`config.mk`:
```
export PLATFORM = ihp-sg13g2
export DESIGN_NAME = full_adder
export DESIGN_NICKNAME = d
export VERILOG_FILES = /design/src/rtl/full_adder.sv
export SDC_FILE = /design/constraint.sdc
export NUM_CORES = 1
export LEC_CHECK = 0
export ABC_AREA = 1
export CORE_AREA = 18 18 81 84
export DETAILED_ROUTE_END_ITERATION = 10
export DIE_AREA = 0 0 99 102
export DONT_BUFFER_PORTS = 1
export GPL_ROUTABILITY_DRIVEN = 0
export GPL_TIMING_DRIVEN = 1
export PLACE_DENSITY = 0.3
export SKIP_CTS_REPAIR_TIMING = 1
export SLEW_MARGIN = 5
export SYNTH_ARGS = -nofsm -noshare
export SYNTH_HDL_FRONTEND = slang
export SYNTH_SLANG_ARGS = --single-unit
```
`constraint.sdc`:
```
create_clock -name clk -period 0.8 [get_ports clk]
set_input_delay 0 -clock clk [delete_from_list [all_inputs] [get_ports clk]]
set_output_delay 0 -clock clk [all_outputs]
set_load 0.02 [all_outputs]
```
`src/rtl/full_adder.sv`:
```
// full_adder: ripple-carry adder built from one-bit full-adder cells, with an
// optional single output register stage and a valid flag.
//
// Parameters:
//   WIDTH   - operand width in bits (>= 1); WIDTH=1 is the classic full adder
//   REG_OUT - 1: outputs registered, 1-cycle latency
//             0: outputs combinational, out_valid follows in_valid directly
//
// Ports:
//   clk          in   system clock, rising edge (unused when REG_OUT=0)
//   rst_n        in   synchronous active-low reset (unused when REG_OUT=0)
//   a_in         in   operand A, unsigned, WIDTH bits
//   b_in         in   operand B, unsigned, WIDTH bits
//   c_in         in   carry-in
//   in_valid     in   qualifies a_in/b_in/c_in this cycle
//   sum_out      out  (a_in + b_in + c_in) mod 2^WIDTH
//   carry_out    out  carry out of the MSB
//   overflow_out out  signed overflow: carry into MSB xor carry out of MSB
//   out_valid    out  result outputs hold a valid result
module full_adder #(
  parameter int unsigned WIDTH   = 1,
  parameter bit          REG_OUT = 1'b1
) (
  input  logic             clk,
  input  logic             rst_n,
  input  logic [WIDTH-1:0] a_in,
  input  logic [WIDTH-1:0] b_in,
  input  logic             c_in,
  input  logic             in_valid,
  output logic [WIDTH-1:0] sum_out,
  output logic             carry_out,
  output logic             overflow_out,
  output logic             out_valid
);

  // c[i] is the carry into bit i; c[WIDTH] is the carry out of the MSB.
  logic [WIDTH:0]   c;
  logic [WIDTH-1:0] s;
  logic             ovf;

  assign c[0] = c_in;

  for (genvar i = 0; i < WIDTH; i++) begin : g_cell
    assign s[i]   = a_in[i] ^ b_in[i] ^ c[i];
    assign c[i+1] = (a_in[i] & b_in[i]) | (a_in[i] & c[i]) | (b_in[i] & c[i]);
  end

  // For WIDTH=1 the carry into the MSB is c_in itself.
  assign ovf = c[WIDTH-1] ^ c[WIDTH];

  if (REG_OUT) begin : g_reg
    // Data registers update every cycle regardless of in_valid; only
    // out_valid tells the consumer whether the data is meaningful.
    always_ff @(posedge clk) begin
      if (!rst_n) begin
        sum_out      <= '0;
        carry_out    <= 1'b0;
        overflow_out <= 1'b0;
        out_valid    <= 1'b0;
      end else begin
        sum_out      <= s;
        carry_out    <= c[WIDTH];
        overflow_out <= ovf;
        out_valid    <= in_valid;
      end
    end
  end else begin : g_comb
    // Clock and reset have no function in the combinational variant.
    logic unused_clk_rst;
    assign unused_clk_rst = clk ^ rst_n;

    assign sum_out      = s;
    assign carry_out    = c[WIDTH];
    assign overflow_out = ovf;
    assign out_valid    = in_valid;
  end

endmodule

```
==> results.txt <==
Power Dens Cells = 940 nW/µm²
Hold Path End = overflow_out$_SDFF_PN0_
Die outline width = 99 µm
Largest family of logic cells by synthesized area = simple AND/OR/NAND/NOR gates
# rows = 17
Simple-gate portion of the synthesized area = 0.241
DR WL Metal4 = 27 µm
Hold wc startpoint = b_in
Seq cells post-synth = 4
Die Span Y = 102 µm
Core ar. = 4010 µm²
Global-route wire length before repair = 1070 µm
RSZ-0062 raised after global routing = false
DP Wirelength = 598 µm
Metal3 wire length = 422 µm
Vias in the first global route = 143
Startpoint class of the critical path = primary input
Power Total = 456 µW
Peak supply drop = 0.00176 V
HP Class = in -> reg
I/O pins = 10
Largest cells by area after synthesis = dfrbpq_1 (55%), nand2_2 (12%), a21oi_1 (7.7%), nand3_1 (7.7%), inv_4 (6.2%)
Ant. Diodes = 0
ANT nets after route = 0
Gr usage total = 0.0116
Number of setup violations in the final report = 0
Drt first pass iters = 4
Leak = 223 nW
Ys Warns = 1
Critical path peak fanout = 1
TNS Setup = 0 ns
Grt total ovfl = 0
Hold Path Depth = 2
Max-fanout violation count = 0
Crit path DAT = 0.79 ns
Synth top area share = 0.554
Fin. Hold Viols = 1
Clk sinks = 4
CTS Buf Count = 3
CTS tree = done
Actual slew at the worst max-slew pin = 0.103 ns
Via count = 160
Layout net count = 41
Initial antenna violation count = 0
Layout area overhead = 36.9%
Crit. End Element = register
H-tree levels = 1
Root Buffer = buf_2
Synth area leader = dfrbpq_1
Die ar. = 10100 µm²
Mapped Cells = 22
Worst path required time = 0.82 ns
Hold slack = -0.0145 ns
Xor/xnor share of the synthesized area = 0
Clock transition at path regs = 0.03 ns
Worst slew margin = 0.959
Starting density of the core = 0.0882
Ys flop type = dfrbpq_1
Post-layout min period = 0.768 ns
Tapcells = 0
Status = finished, violations left
Total wire length = 790 µm
Failing checks = negative hold slack
Post-route DRC = 0
Yosys cell types = 8
Routed vias/inst = 4.85
Netlist Area Pre-Place = 354 µm²
Max-cap viol count = 0
I/O Buffers = 0
Synth Area per Inst = 16.1 µm²
Top routing layer in use = Metal4
Critical path type = in -> reg
Routed len/inst = 23.9 µm
Post-synth top cells = dfrbpq_1 (4), nand2_2 (4), a21oi_1 (3), inv_1 (3), nand3_1 (3)
Starting DRT DRC Count = 11
Largest net degree at the start of global routing = 5
Max clock buf depth = 2
Post-synthesis compound-gate area fraction = 0.0769
Final cycle utilization of the critical path = 0.960
Max-slew violations = 0
Max Fclk = 1.30 GHz
Metal2 WL = 340 µm
Multiplexer share of the synthesized area = 0
Share of cells above drive strength 1 = 0.273
Sequential area share after synthesis = 0.554
[worst max-delay path by stage]
stage	from	endpoint	slack, ns	cells past startpoint
2_1_floorplan	c_in	sum_out$_SDFF_PN0_	0.48	5
3_3_place_gp	c_in	sum_out$_SDFF_PN0_	0.45	5
3_5_place_dp	c_in	sum_out$_SDFF_PN0_	0.45	5
4_1_cts	overflow_out$_SDFF_PN0_	overflow_out	0.42	0
5_1_grt	in_valid	out_valid$_SDFF_PN0_	0.02	4
6_report	in_valid	out_valid$_SDFF_PN0_	0.03	4
[power by group]
| group | internal, mW | switching (mW) | total, mW |
|---|---|---|---|
| Clock | 0.0732 | 0.0524 | 0.126 |
| Combinational | 0.0211 | 0.0159 | 0.0370 |
| Sequential | 0.283 | 0.00962 | 0.293 |
| Total | 0.377 | 0.0779 | 0.456 |
[per-stage QoR]
stage | cells | setup WS, ns | utilization | cell area [µm²] | hold WS (ns)
3_3_place_gp | 25 | 0.453 | 0.0937 | 376 | 0.0826
4_1_cts | 28 | 0.418 | 0.100 | 403 | -0.0655
5_1_grt | 33 | 0.0167 | 0.121 | 484 | -0.000668
2_1_floorplan | 25 | 0.484 | - | 376 | 0.0794
6_report | 33 | 0.0320 | 0.121 | 484 | -0.0145
3_5_place_dp | 25 | 0.453 | 0.0937 | 376 | 0.0836
[registers in the layout, indices dropped and copies added (netlist names)]
signal,flops
overflow_out,1
carry_out,1
out_valid,1
sum_out,1
[cell families after synthesis]
family,Yosys count
AO/OA/AOI/OAI,3
buffers and inverters,5
flip-flops,4
other,1
AND/OR/NAND/NOR,9
[metal layers]
| layer | up-vias | global-route usage |
|---|---|---|
| Metal5 | - | 0 |
| Metal4 | 0 | 0 |
| Metal3 | 4 | 0.0201 |
| Metal2 | 67 | 0.0268 |
| Metal1 | 89 | - |
[area by class of cell]
class                           instances  area [µm²]
Fill cell                             301        3530
Sequential cell                         4         196
Multi-Input combinational cell         12         112
Timing Repair Buffer                    5        81.6
Inverter                                5        38.1
Tie cell                                4        29.0
Clock buffer                            3        27.2
[cells in the final DEF (no fill, tap or decap), drive strengths merged]
cell type and n:
nand2 6, dlygate4sd3 5, inv 5, dfrbpq 4, tiehi 4, nand3 3, a21oi 3, buf 3
[worst max-delay path: stages]
cell	delay (ns)
dlygate4sd3_1	0.35
nand2_1	0.04
dlygate4sd3_1	0.37
inv_1	0.03
Note: power is estimated with default switching activity, not from simulation.
